<file path="config.mk">
export PLATFORM = ihp-sg13g2
export DESIGN_NAME = dbus_gpio_timer_flat
export DESIGN_NICKNAME = d
export VERILOG_FILES = /design/src/rtl/dbus_gpio_timer_if.sv /design/src/rtl/dbus_gpio_timer.sv /design/src/flat_wrapper.sv
export SDC_FILE = /design/constraint.sdc
export NUM_CORES = 1
export LEC_CHECK = 0
export ABC_AREA = 1
export BUFFER_PORTS_ARGS = -buffer_cell sg13g2_buf_2
export CAP_MARGIN = 20
export CORE_MARGIN = 20
export CORE_UTILIZATION = 50
export DETAILED_ROUTE_END_ITERATION = 12
export GPL_TIMING_DRIVEN = 0
export PLACE_DENSITY = 0.79
export SLEW_MARGIN = 20
export SYNTH_ARGS = -nofsm -noshare
export SYNTH_HDL_FRONTEND = slang
export SYNTH_SLANG_ARGS = --single-unit
</file>
<file path="constraint.sdc">
create_clock -name clk -period 1.79 [get_ports clk]
set_clock_uncertainty 0.1 [all_clocks]
set_input_delay 0.179 -clock clk [delete_from_list [all_inputs] [get_ports clk]]
set_output_delay 0.179 -clock clk [all_outputs]
set_load 0.02 [all_outputs]
</file>
<file path="src/rtl/dbus_gpio_timer_if.sv">
// Data-bus slave port bundle for dbus_gpio_timer.
//   din  : write data from the bus master
//   addr : word address (block select is decoded upstream)
//   we   : write enable, already qualified by the block select
//   dout : registered read data, valid one cycle after addr
// master modport drives din/addr/we; slave modport drives dout.
interface dbus_gpio_timer_if #(
  parameter int DW = 16,
  parameter int AW = 16
);
  logic [DW-1:0] din;
  logic [AW-1:0] addr;
  logic          we;
  logic [DW-1:0] dout;

  modport master (output din, output addr, output we, input dout);
  modport slave  (input din, input addr, input we, output dout);
endinterface

</file>
<file path="src/rtl/dbus_gpio_timer.sv">
// Memory-mapped GPIO + 16-bit style timer peripheral on the processor data bus.
//   clk, rst : clock, synchronous active-high reset
//   bus      : slave side of dbus_gpio_timer_if (din/addr/we in, dout out)
//   gpio_in  : asynchronous external inputs (two-flop synchronized)
//   gpio_out : GPIO_OUT register contents
//   irq      : MATCH & IRQ_EN, straight from flops
// Register offsets (addr[2:0]): 0 GPIO_OUT, 1 GPIO_IN (RO), 2 CTRL
// {IRQ_EN,AUTO_RELOAD,EN}, 3 TMR_CMP, 4 TMR_CNT, 5 STAT (MATCH, W1C),
// 6 PRESC, 7 reserved. Reads are registered and see pre-write state.
module dbus_gpio_timer #(
  parameter int            DW      = 16,
  parameter int            AW      = 16,
  parameter logic [DW-1:0] CMP_RST = DW'(16'hFFFF)
)(
  input  logic          clk,
  input  logic          rst,
  dbus_gpio_timer_if.slave bus,
  input  logic [DW-1:0] gpio_in,
  output logic [DW-1:0] gpio_out,
  output logic          irq
);
  localparam logic [2:0] OFF_GPO  = 3'd0;
  localparam logic [2:0] OFF_GPI  = 3'd1;
  localparam logic [2:0] OFF_CTRL = 3'd2;
  localparam logic [2:0] OFF_CMP  = 3'd3;
  localparam logic [2:0] OFF_CNT  = 3'd4;
  localparam logic [2:0] OFF_STAT = 3'd5;
  localparam logic [2:0] OFF_PRSC = 3'd6;

  logic [DW-1:0] gpo, sync1, sync2, cmp, cnt, presc, pcnt, rdata;
  logic          en, auto_rl, irq_en, match;
  logic [2:0]    off;
  logic          wr_gpo, wr_ctrl, wr_cmp, wr_cnt, wr_stat, wr_prsc;
  logic          tick, hit;
  logic          unused_addr;

  assign off         = bus.addr[2:0];
  assign unused_addr = ^bus.addr[AW-1:3];

  assign wr_gpo  = bus.we && (off == OFF_GPO);
  assign wr_ctrl = bus.we && (off == OFF_CTRL);
  assign wr_cmp  = bus.we && (off == OFF_CMP);
  assign wr_cnt  = bus.we && (off == OFF_CNT);
  assign wr_stat = bus.we && (off == OFF_STAT);
  assign wr_prsc = bus.we && (off == OFF_PRSC);

  assign tick = en && (pcnt == presc);
  assign hit  = tick && (cnt == cmp);

  assign gpio_out = gpo;
  assign irq      = match & irq_en;

  // GPIO output, input synchronizer, compare and prescale registers
  always_ff @(posedge clk) begin
    if (rst) begin
      gpo   <= '0;
      sync1 <= '0;
      sync2 <= '0;
      cmp   <= CMP_RST;
      presc <= '0;
    end else begin
      sync1 <= gpio_in;
      sync2 <= sync1;
      if (wr_gpo)  gpo   <= bus.din;
      if (wr_cmp)  cmp   <= bus.din;
      if (wr_prsc) presc <= bus.din;
    end
  end

  // Prescaler. A PRESC write does not touch pcnt; if pcnt is already past
  // the new limit it runs up through the 2^DW wrap before matching again.
  always_ff @(posedge clk) begin
    if (rst)                       pcnt <= '0;
    else if (wr_ctrl && !bus.din[0]) pcnt <= '0;
    else if (!en || tick)          pcnt <= '0;
    else                           pcnt <= pcnt + DW'(1);
  end

  // Timer control, counter and sticky match.
  // Bus writes beat the tick update for CNT and the one-shot EN clear;
  // a match set beats a same-cycle W1C.
  always_ff @(posedge clk) begin
    if (rst) begin
      en      <= 1'b0;
      auto_rl <= 1'b0;
      irq_en  <= 1'b0;
      cnt     <= '0;
      match   <= 1'b0;
    end else begin
      if (wr_ctrl) begin
        en      <= bus.din[0];
        auto_rl <= bus.din[1];
        irq_en  <= bus.din[2];
      end else if (hit && !auto_rl) begin
        en <= 1'b0;
      end

      if (wr_cnt)                cnt <= bus.din;
      else if (hit && auto_rl)   cnt <= '0;
      else if (tick && !hit)     cnt <= cnt + DW'(1);

      if (hit)                          match <= 1'b1;
      else if (wr_stat && bus.din[0])   match <= 1'b0;
    end
  end

  // Read mux; registered below so dout carries pre-write values.
  always_comb begin
    rdata = '0;
    case (off)
      OFF_GPO:  rdata = gpo;
      OFF_GPI:  rdata = sync2;
      OFF_CTRL: rdata[2:0] = {irq_en, auto_rl, en};
      OFF_CMP:  rdata = cmp;
      OFF_CNT:  rdata = cnt;
      OFF_STAT: rdata[0] = match;
      OFF_PRSC: rdata = presc;
      default:  rdata = '0;
    endcase
  end

  always_ff @(posedge clk) begin
    if (rst) bus.dout <= '0;
    else     bus.dout <= rdata;
  end
endmodule
</file>
<file path="src/flat_wrapper.sv">
// flat-port wrapper written by rule: the top's interface ports become plain ports
module dbus_gpio_timer_flat 
#(
  parameter int            DW      = 16,
  parameter int            AW      = 16,
  parameter logic [DW-1:0] CMP_RST = DW'(16'hFFFF)
)
  (clk, rst, gpio_in, gpio_out, irq, bus_din, bus_addr, bus_we, bus_dout);
  dbus_gpio_timer_if #(.DW(DW), .AW(AW)) bus_i ();
  input  logic clk;
  input  logic rst;
  input  logic [DW-1:0] gpio_in;
  output logic [DW-1:0] gpio_out;
  output logic irq;
  input wire logic [$bits(bus_i.din)-1:0] bus_din;
  input wire logic [$bits(bus_i.addr)-1:0] bus_addr;
  input wire logic [$bits(bus_i.we)-1:0] bus_we;
  output wire logic [$bits(bus_i.dout)-1:0] bus_dout;
  assign bus_i.din = bus_din;
  assign bus_i.addr = bus_addr;
  assign bus_i.we = bus_we;
  assign bus_dout = bus_i.dout;
  dbus_gpio_timer #(.DW(DW), .AW(AW), .CMP_RST(CMP_RST)) u_core (.clk(clk), .rst(rst), .bus(bus_i), .gpio_in(gpio_in), .gpio_out(gpio_out), .irq(irq));
endmodule
</file>
==> results of run 1 <==
worst max-delay path: stages (launching register included):
cell and delay, ps:
dfrbpq_1 230, nor2_2 70, nor2_1 70, nand3_1 120, nor4_2 150, and3_1 180, nand3b_1 150, buf_2 130
nand2_2 50, nor2b_2 40, buf_2 90, buf_2 90, nand2_1 40, nand2_1 60, nor2_2 60
repair_timing:
action	in CTS	in global routing
hold buffers	33	1
setup buffers	8	33
gates resized for setup	19	55
pin swaps	8	33
endpoints found under the hold margin	72	1
endpoints found under the setup margin	17	26
Yosys cell counts (all sizes together):
library cell	instances
dfrbpq	132
a22oi	27
nor3	27
and2	3
xnor2	16
buf	37
nor2b	41
nand3	11
nand2b	11
o21ai	70
inv	98
xor2	6
tiehi	1
and3	2
a221oi	12
nand3b	3
a21oi	81
nor2	80
nor4	9
nand2	77
nand4	13
power by group through the flow:
stage	clock [W]	sequential, W	combinational, W
2_1_floorplan	0	0.00413	0.000212
3_3_place_gp	0	0.00413	0.000347
3_5_place_dp	0	0.00413	0.000366
4_1_cts	0.00376	0.00411	0.000418
5_1_grt	0.00391	0.00411	0.000493
6_report	0.00373	0.00411	0.000450
kinds of logic after synthesis:
group,after synthesis
buf+inv,135
other cells,1
xor+xnor,22
compound gates,190
flops,132
simple gates,277
worst paths after layout:
| check | start | to | cells past startpoint |
|---|---|---|---|
| hold / removal | rst | u_core.sync2[15]$_SDFF_PP0_ | 3 |
| setup / recovery | u_core.presc[12]$_SDFFE_PP0P_ | u_core.cnt[2]$_SDFFE_PP0P_ | 14 |
| hold reg to reg | u_core.sync1[15]$_SDFF_PP0_ | u_core.sync2[15]$_SDFF_PP0_ | 1 |
| setup reg to reg | u_core.presc[12]$_SDFFE_PP0P_ | u_core.cnt[2]$_SDFFE_PP0P_ | 14 |
per-layer routing:
layer	GRT usage [%]	routed length, µm	vias to the layer above
Metal3	14.4	10900	326
Metal1	-	-	3215
Metal5	0	27	-
Metal2	26.0	14700	2828
Metal4	0.336	1990	4
cell type report:
cell class | instances | area, µm²
multi-input combinational | 489 | 4650
tie | 132 | 958
clock buffer | 49 | 1500
buffer | 36 | 307
timing repair buffer | 175 | 1780
sequential | 132 | 6490
clock inverter | 4 | 21.8
fill | 1027 | 6300
inverter | 98 | 562
registers in the layout, indices dropped and copies added, names as in the netlist, 16 cells and up:
register         cells
u_core.bus.dout     16
u_core.cmp          16
u_core.cnt          16
u_core.gpio_out     16
u_core.pcnt         16
u_core.presc        16
u_core.sync1        16
u_core.sync2        16
stage by stage:
stage               utilization, %  hold slack [ps]
CTS                           70.0             8.90
floorplan                        -              146
detailed placement            60.3              148
finish                        72.1             31.0
global placement              59.3              148
global route                  72.1             22.8
==> impl_metrics.json, run 1 <==
{
  "maxCapViolCount": 0,
  "flow.area_growth_from_synthesis_pct": 37.9,
  "mostFrequentLayoutCell": "tiehi",
  "worstSetupStartpointType": "flip-flop",
  "drt_drc_violations_left": 0,
  "hold_class": "input port to flip-flop",
  "arrival_ps": 1890,
  "dp_hpwl_um": 20500,
  "synthesized_area_mm2": 0.0118,
  "seq_power_share_pct": 49.6,
  "violations": "fanout limit",
  "endpoint_kind": "flip-flop",
  "clk_transition_reported_paths_ps": 30,
  "first_global_vias": 5904,
  "total_switching_power_w": 0.00138,
  "final.setup.tns_ps": 0,
  "final_net_count": 1164,
  "synth-compound-area-share_pct": 15.6,
  "power.density_cell_area_mw_per_mm2": 509,
  "synth_area_per_cell_um2": 15.6,
  "ys.warnings.count": 1,
  "internal_power_w": 0.00691,
  "final_area_mm2": 0.0163,
  "die_area_mm2": 0.0375,
  "overflow": 0,
  "worst_slew_pin_slew_ps": 261,
  "clk_root_buffer_cell": "buf_8",
  "dp_worst_setup_slack_ps": -306,
  "synthCells": 757,
  "std_cell_rows": 39,
  "unrepaired_setup_endpoints_after_global_routing": "true",
  "postPlaceCellArea_mm2": 0.0136,
  "synth.top_cells.by_area": "dfrbpq_1 (55%), a21oi_1 (6.1%), o21ai_1 (5.4%)",
  "number_of_antenna_violations_at_the_first_check_in_global_routing": 0,
  "place.gp.congestion": 0.505,
  "most-common-layout-cells": "tiehi (132), dfrbpq_1 (119), buf_1 (91)",
  "avgViaCountPerCell": 5.72,
  "fmaxAchievable_mhz": 576,
  "maxSlewHeadroom_pct": 89.6,
  "yosysSeqAreaShare_pct": 54.8,
  "wl_um": 27700,
  "wl_per_cell_um": 24.9,
  "proportion_of_layout_cells_with_a_drive_suffix_above_1_pct": 17.9,
  "drt_iter0_markers": 555,
  "fp.dieW_um": 194,
  "finalPower_w": 0.00829,
  "tritoncts_buffer_count": 49,
  "slew_violations": 0,
  "tritoncts_num_sinks": 132,
  "irDropWorstVdd_mv": 9.07,
  "outcome": "complete, but fails checks",
  "insertion_delay_to_the_later_sink_of_the_worst_skew_pair_ps": 370,
  "final_critical_path_setup_slack_ps": 52.4,
  "numPortBuffers": 69,
  "fanout_violations": 1,
  "yosys.area.top_type_share_pct": 54.8,
  "effective_utilization_at_floorplan_pct": 52.3,
  "p_leak_nw": 511,
  "postRouteAntennaNets": 0,
  "yosys.cell_types.count": 28,
  "worst-path-max-fanout": 3,
  "synth_top_cell_by_area": "dfrbpq_1",
  "swShare_pct": 16.6,
  "final_cell_count_no_fill": 1115,
  "place_inst": 988,
  "share_comb_of_total_power_pct": 5.4,
  "cts_tree": "done",
  "timing.setup.critical_path_class": "flip-flop to flip-flop",
  "worst-r2r-setup-slack_ps": 50,
  "yosys_register_bits": 132,
  "post-route-period-util_pct": 97.1,
  "timing_hold_violations_final": 0,
  "total_setup_violations_reported_at_the_end_of_the_flow": 0,
  "final.min_clock_period_ps": 1740,
  "synth_xor_area_share_pct": 2.71,
  "route.vias.total": 6373,
  "die_h_um": 194,
  "power_frac_clock_pct": 45.0,
  "dominant_combinational_cell_family_by_area_after_synthesis": "simple AND/OR/NAND/NOR gates",
  "floorplan.io_pins": 84,
  "deepest_clock_path_buffer_count": 3,
  "fp.coreArea_mm2": 0.0226,
  "synth.mux.area_fraction_pct": 0,
  "largest_net_degree_at_the_start_of_global_routing": 17,
  "yosys.area_share.simple_pct": 19.9,
  "num_antenna_cells": 0,
  "cts.htree.levels": 5,
  "grt_first_pass_wirelength_um": 41100,
  "worst_ep_required_time_ps": 1940,
  "n_tap_cell": 0,
  "first_pass_iters": 4,
  "overall_fraction_of_global_route_tracks_in_use_pct": 9.85
}
(Power assumes the default switching activity.)
==> run 2: changes to the inputs <==
--- a/config.mk
+++ b/config.mk
@@ -7,12 +7,12 @@
 export LEC_CHECK = 0
 export ABC_AREA = 1
 export BUFFER_PORTS_ARGS = -buffer_cell sg13g2_buf_2
-export CAP_MARGIN = 20
 export CORE_MARGIN = 20
 export CORE_UTILIZATION = 50
 export DETAILED_ROUTE_END_ITERATION = 12
 export GPL_TIMING_DRIVEN = 0
 export PLACE_DENSITY = 0.79
+export SETUP_SLACK_MARGIN = 0.2
 export SLEW_MARGIN = 20
 export SYNTH_ARGS = -nofsm -noshare
 export SYNTH_HDL_FRONTEND = slang
==> run 2 against run 1 <==
  * The flow finishes with violations (fanout limit, setup timing)
  * Combinational power grew 13%
  * First-iteration DRC count grew 48%
  * Sequential power is essentially flat
  * Setup slack lost 140 ps
  * Via count grew 10%
  * Maximum frequency shrank 7.3%
  * Register-to-register slack lost 140 ps
  * Critical path depth shrank 3
  * Utilization grew 3.6 points
  * Non-clock buffer count grew 50
  * Largest cell class unchanged
==> impl_metrics.json, run 2 (same netlist as run 1, synthesis figures left out) <==
{
  "outcome": "complete, but fails checks",
  "violations": "fanout limit, setup timing",
  "grt_first_pass_wirelength_um": 43900,
  "worst-path-max-fanout": 4,
  "avgViaCountPerCell": 6.04,
  "slew_violations": 0,
  "endpoint_kind": "flip-flop",
  "multiInputGateArea_mm2": 0.00484,
  "fp.dieW_um": 194,
  "place.gp.congestion": 0.501,
  "deepest_clock_path_buffer_count": 3,
  "worst_ep_required_time_ps": 1930,
  "mostFrequentLayoutCell": "tiehi",
  "total_switching_power_w": 0.00145,
  "final_critical_path_setup_slack_ps": -84.5,
  "detailroute.wirelength.metal3_um": 12000,
  "number_of_antenna_violations_at_the_first_check_in_global_routing": 0,
  "route.vias.total": 7031,
  "die_area_mm2": 0.0375,
  "total_setup_violations_reported_at_the_end_of_the_flow": 9,
  "worst_slew_pin_slew_ps": 291,
  "final_cell_count_no_fill": 1165,
  "crit_chain": "nand2_2 > buf_4 > nor3_2 > buf_2 > nand4_1 > nor3_2 > nand4_1 > nor3_2 > nor2_1 > nand3b_1 > a21oi_2",
  "postRouteAntennaNets": 0,
  "wl_per_cell_um": 27.7,
  "first_pass_iters": 4,
  "seq_power_share_pct": 49.0,
  "clk_root_buffer_cell": "buf_8",
  "critical_path_buf_inv_count": 2,
  "proportion_of_layout_cells_with_a_drive_suffix_above_1_pct": 23.9,
  "timing_hold_violations_final": 0,
  "wl_um": 32300,
  "die_h_um": 194,
  "register_area_mm2": 0.00651,
  "power.density_cell_area_mw_per_mm2": 491,
  "tritoncts_buffer_count": 49,
  "crit_top_cell": "nor3_2",
  "num-fill-cells": 882,
  "share_comb_of_total_power_pct": 6.0,
  "finalCoreUtilization_pct": 75.7,
  "drt_iter0_markers": 824,
  "effective_utilization_at_floorplan_pct": 52.3,
  "cts.htree.levels": 5,
  "routed.top_layer": "Metal5",
  "dp_hpwl_um": 20300,
  "internal_power_w": 0.00693,
  "tritoncts_num_sinks": 132,
  "final.setup.tns_ps": -405,
  "worstSetupStartpointType": "flip-flop",
  "swShare_pct": 17.3,
  "largest_net_degree_at_the_start_of_global_routing": 17,
  "insertion_delay_to_the_later_sink_of_the_worst_skew_pair_ps": 370,
  "irDropWorstVdd_mv": 13.0,
  "std_cell_rows": 39,
  "n_tap_cell": 0,
  "routedLengthmetal2_um": 15800,
  "post-route-period-util_pct": 105,
  "final.min_clock_period_ps": 1870,
  "arrival_ps": 2020,
  "power_frac_clock_pct": 44.9,
  "overall_fraction_of_global_route_tracks_in_use_pct": 10.5,
  "worst_path_largest_cell_delay_ps": 230,
  "critPathTopFamily": "simple AND/OR/NAND/NOR gates",
  "maxSlewHeadroom_pct": 88.4,
  "flow.area_growth_from_synthesis_pct": 44.9,
  "fmaxAchievable_mhz": 533,
  "overflow": 0,
  "num_antenna_cells": 0,
  "most-common-layout-cells": "tiehi (132), buf_1 (120), dfrbpq_1 (107)",
  "maxCapViolCount": 0,
  "unrepaired_setup_endpoints_after_global_routing": "true",
  "fp.coreArea_mm2": 0.0226,
  "p_leak_nw": 492,
  "floorplan.io_pins": 84,
  "numPortBuffers": 69,
  "place_inst": 988,
  "clk_transition_reported_paths_ps": 30,
  "critical-path-slowest-cell": "nand4_1",
  "timing.setup.critical_path_class": "flip-flop to flip-flop",
  "drt_drc_violations_left": 0,
  "metal4_length_um": 4410,
  "hold_class": "input port to flip-flop",
  "fanout_violations": 1,
  "cts_tree": "done",
  "final_net_count": 1214,
  "first_global_vias": 6324
}
==> run 2: cell types whose count changed in the layout (fill, tap and decap cells not counted), moves of 12 or more <==
cell,previous run,this run
nand2_1,63,50
buf_1,91,120
nand2_2,14,27
dfrbpq_2,13,25
dfrbpq_1,119,107
==> run 2: power by group through the flow <==
stage	Combinational [W]	Sequential (W)	Clock [W]
floorplan	0.000212	0.00413	0
finish	0.000507	0.00411	0.00377
CTS	0.000439	0.00410	0.00376
detailed placement	0.000367	0.00413	0
global route	0.000544	0.00411	0.00394
global placement	0.000348	0.00413	0
==> run 2: stage by stage <==
stage | setup WS, ps | hold slack, ps | total power [W] | area, µm²
3_3_place_gp | -111 | 148 | 0.00448 | 13400
4_1_cts | 150 | 2.80 | 0.00831 | 16400
3_5_place_dp | -278 | 148 | 0.00450 | 13600
2_1_floorplan | 173 | 146 | 0.00435 | 12800
5_1_grt | -170 | 48.1 | 0.00860 | 17100
6_report | -84.5 | 50.9 | 0.00839 | 17100
==> run 2: layer usage <==
| metal | vias to the layer above | GRT usage, % |
|---|---|---|
| Metal2 | 3108 | 28.0 |
| Metal1 | 3306 | - |
| Metal4 | 22 | 1.06 |
| Metal5 | - | 0 |
| Metal3 | 595 | 14.7 |
==> run 2: what timing repair did <==
| item | 4_1_cts | 5_1_grt |
|---|---|---|
| resized for setup | 76 | 86 |
| pin swaps | 39 | 52 |
| setup buffers | 60 | 31 |
| hold buffers | 33 | 0 |
| endpoints found under the hold margin | 74 | 0 |
| endpoints found under the setup margin | 28 | 29 |
==> run 2: cell type report <==
type                            count  share of cell area [%]
Multi-Input combinational cell    489                    28.3
Buffer                             37                    1.97
Clock buffer                       49                    8.80
Inverter                           98                    3.42
Tie cell                          132                    5.60
Clock inverter                      4                   0.127
Sequential cell                   132                    38.1
Timing Repair Buffer              224                    13.7
==> run 2: worst min-delay path: cells and delay by family <==
kind | cells | cell delay [ps]
buf+inv | 2 | 270
simple gates | 1 | 40
==> run 2: path summary, 6_finish.rpt <==
| kind | start | to | slack (ps) | depth (start not counted) |
|---|---|---|---|---|
| max reg2reg | u_core.cnt[0]$_SDFFE_PP0P_ | u_core.cnt[14]$_SDFFE_PP0P_ | -80 | 11 |
| min reg2reg | u_core.sync1[1]$_SDFF_PP0_ | u_core.sync2[1]$_SDFF_PP0_ | 150 | 1 |
| max | u_core.cnt[0]$_SDFFE_PP0P_ | u_core.cnt[14]$_SDFFE_PP0P_ | -80 | 11 |
| min | rst | u_core.sync1[15]$_SDFF_PP0_ | 50 | 3 |
==> run 3: changes to the inputs <==
--- a/config.mk
+++ b/config.mk
@@ -11,9 +11,9 @@
 export CORE_UTILIZATION = 50
 export DETAILED_ROUTE_END_ITERATION = 12
 export GPL_TIMING_DRIVEN = 0
-export PLACE_DENSITY = 0.79
+export PLACE_DENSITY = 0.72
 export SETUP_SLACK_MARGIN = 0.2
-export SLEW_MARGIN = 20
+export SLEW_MARGIN = 40
 export SYNTH_ARGS = -nofsm -noshare
 export SYNTH_HDL_FRONTEND = slang
 export SYNTH_SLANG_ARGS = --single-unit
==> run 3 against run 2 <==
  * The flow finishes with violations (fanout limit)
  * Global-route usage fell by 0.31 points
  * Cell area fell by 0.98%
  * First-iteration DRC count fell by 34%
  * Clock power barely moved
  * Hold slack got worse by 11 ps
  * Critical path type unchanged
  * Highest routed layer unchanged
==> impl_metrics.json, run 3 (same netlist as run 1, synthesis figures left out) <==
{
  "whs_ps": 40.3,
  "violations": "fanout limit",
  "final.min_clock_period_ps": 1770,
  "final_net_count": 1210,
  "post-route-period-util_pct": 98.9,
  "avgViaCountPerCell": 5.72,
  "numPortBuffers": 69,
  "wl_per_cell_um": 25.5,
  "unrepaired_setup_endpoints_after_global_routing": "true",
  "irDropWorstVdd_mv": 8.40,
  "flow.area_growth_from_synthesis_pct": 43.4,
  "detailroute.wirelength.metal3_um": 11600,
  "cts_tree": "done",
  "finalPower_w": 0.00834,
  "most-common-layout-cells": "tiehi (132), buf_1 (124), dfrbpq_1 (114)",
  "fp.coreArea_mm2": 0.0226,
  "outcome": "complete, but fails checks",
  "worst_ep_required_time_ps": 1930,
  "floorplan.io_pins": 84,
  "cts.htree.levels": 5,
  "drt_drc_violations_left": 0,
  "mostFrequentLayoutCell": "tiehi",
  "worstSetupStartpointType": "flip-flop",
  "total_setup_violations_reported_at_the_end_of_the_flow": 0,
  "number_of_antenna_violations_at_the_first_check_in_global_routing": 0,
  "timing.setup.critical_path_class": "flip-flop to flip-flop",
  "power.density_cell_area_mw_per_mm2": 492,
  "maxCapViolCount": 0,
  "endpoint_kind": "flip-flop",
  "slew_violations": 0,
  "n_tap_cell": 0,
  "overflow": 0,
  "die_area_mm2": 0.0375,
  "clk_transition_reported_paths_ps": 30,
  "grt_first_pass_wirelength_um": 42200,
  "std_cell_rows": 39,
  "wl_um": 29600,
  "hold_class": "input port to flip-flop",
  "effective_utilization_at_floorplan_pct": 52.3,
  "first_pass_iters": 5,
  "fanout_violations": 1,
  "proportion_of_layout_cells_with_a_drive_suffix_above_1_pct": 21.4,
  "postRouteAntennaNets": 0,
  "seq_power_share_pct": 49.3,
  "total_switching_power_w": 0.00141,
  "place.gp.congestion": 0.490,
  "maxSlewHeadroom_pct": 88.0,
  "dp_hpwl_um": 20400,
  "arrival_ps": 1910,
  "power_frac_clock_pct": 45.0,
  "p_leak_nw": 490,
  "num_antenna_cells": 0,
  "clk_root_buffer_cell": "buf_8",
  "swShare_pct": 16.9,
  "fmaxAchievable_mhz": 565,
  "metal4_length_um": 2810,
  "overall_fraction_of_global_route_tracks_in_use_pct": 10.2,
  "insertion_delay_to_the_later_sink_of_the_worst_skew_pair_ps": 370,
  "tritoncts_num_sinks": 132,
  "die_h_um": 194,
  "largest_net_degree_at_the_start_of_global_routing": 17,
  "num-fill-cells": 949,
  "timing_hold_violations_final": 0,
  "worst_slew_pin_slew_ps": 301,
  "tritoncts_buffer_count": 49,
  "route.vias.total": 6644,
  "routedLengthmetal2_um": 15100,
  "first_global_vias": 6084,
  "finalCoreUtilization_pct": 75.0,
  "drt_iter0_markers": 541,
  "deepest_clock_path_buffer_count": 3,
  "worst-path-max-fanout": 4,
  "fp.dieW_um": 194,
  "share_comb_of_total_power_pct": 5.8,
  "internal_power_w": 0.00693
}
[run 3: cell count changes in the layout (fill, tap and decap cells not counted), sizes merged]
cell / before / now
buf: 277 / 273
[run 3: power groups by stage]
stage | registers (W) | logic [W] | clock network (W)
2_1_floorplan | 0.00413 | 0.000212 | 0
3_3_place_gp | 0.00413 | 0.000353 | 0
3_5_place_dp | 0.00413 | 0.000370 | 0
4_1_cts | 0.00411 | 0.000442 | 0.00377
5_1_grt | 0.00411 | 0.000524 | 0.00393
6_report | 0.00411 | 0.000481 | 0.00375
[run 3: path summary, 6_finish.rpt]
check | slack (ps) | endpoint | startpoint | cells after the start
setup / recovery | 20 | u_core.cnt[8]$_SDFFE_PP0P_ | u_core.cnt[2]$_SDFFE_PP0P_ | 15
hold reg to reg | 150 | u_core.sync2[2]$_SDFF_PP0_ | u_core.sync1[2]$_SDFF_PP0_ | 1
hold / removal | 40 | u_core.match$_SDFFE_PP0P_ | bus_we | 4
setup reg to reg | 20 | u_core.cnt[8]$_SDFFE_PP0P_ | u_core.cnt[2]$_SDFFE_PP0P_ | 15
[run 3: worst max-delay path: stages, from the launching register on]
cell and delay [ps]:
dfrbpq_1 230, inv_4 70, nor3_2 150, nand4_1 140, buf_1 100, buf_1 70
buf_1 70, buf_1 70, buf_1 80, buf_1 70, buf_1 60, buf_2 90
nor2_2 80, o21ai_1 80, o21ai_1 90, nor2b_1 110
[run 3: area by class of cell]
| type | count | area [µm²] | share of cell area, % |
|---|---|---|---|
| Inverter | 98 | 577 | 3.41 |
| Sequential cell | 132 | 6500 | 38.4 |
| Tie cell | 132 | 958 | 5.66 |
| Clock buffer | 49 | 1500 | 8.88 |
| Multi-Input combinational cell | 489 | 4780 | 28.2 |
| Clock inverter | 4 | 21.8 | 0.129 |
| Buffer | 37 | 352 | 2.08 |
| Timing Repair Buffer | 220 | 2240 | 13.2 |
[run 3: what timing repair did]
item | 4_1_cts | 5_1_grt
endpoints found under the hold margin | 72 | 0
pin swaps | 29 | 45
hold buffers | 33 | 0
endpoints found under the setup margin | 27 | 31
resized for setup | 63 | 73
setup buffers | 55 | 32
[run 3: through the flow]
step                setup TNS (ps)  cell area, µm²  worst slack (ps)  instances
finish                           0           16900              19.6       1161
global placement             -1380           13400              -132        957
global route                  -269           16900             -52.3       1161
floorplan                        0           12800               173        888
detailed placement           -3440           13600              -280        988
CTS                              0           16300               106       1129
[run 3: routing by layer]
metal | track usage [%] | vias to the layer above | part of all wire, %
Metal1 | - | 3303 | -
Metal2 | 26.8 | 2930 | 51
Metal3 | 15.1 | 402 | 39
Metal4 | 0.336 | 9 | 9.5
Metal5 | 0 | - | 0.22
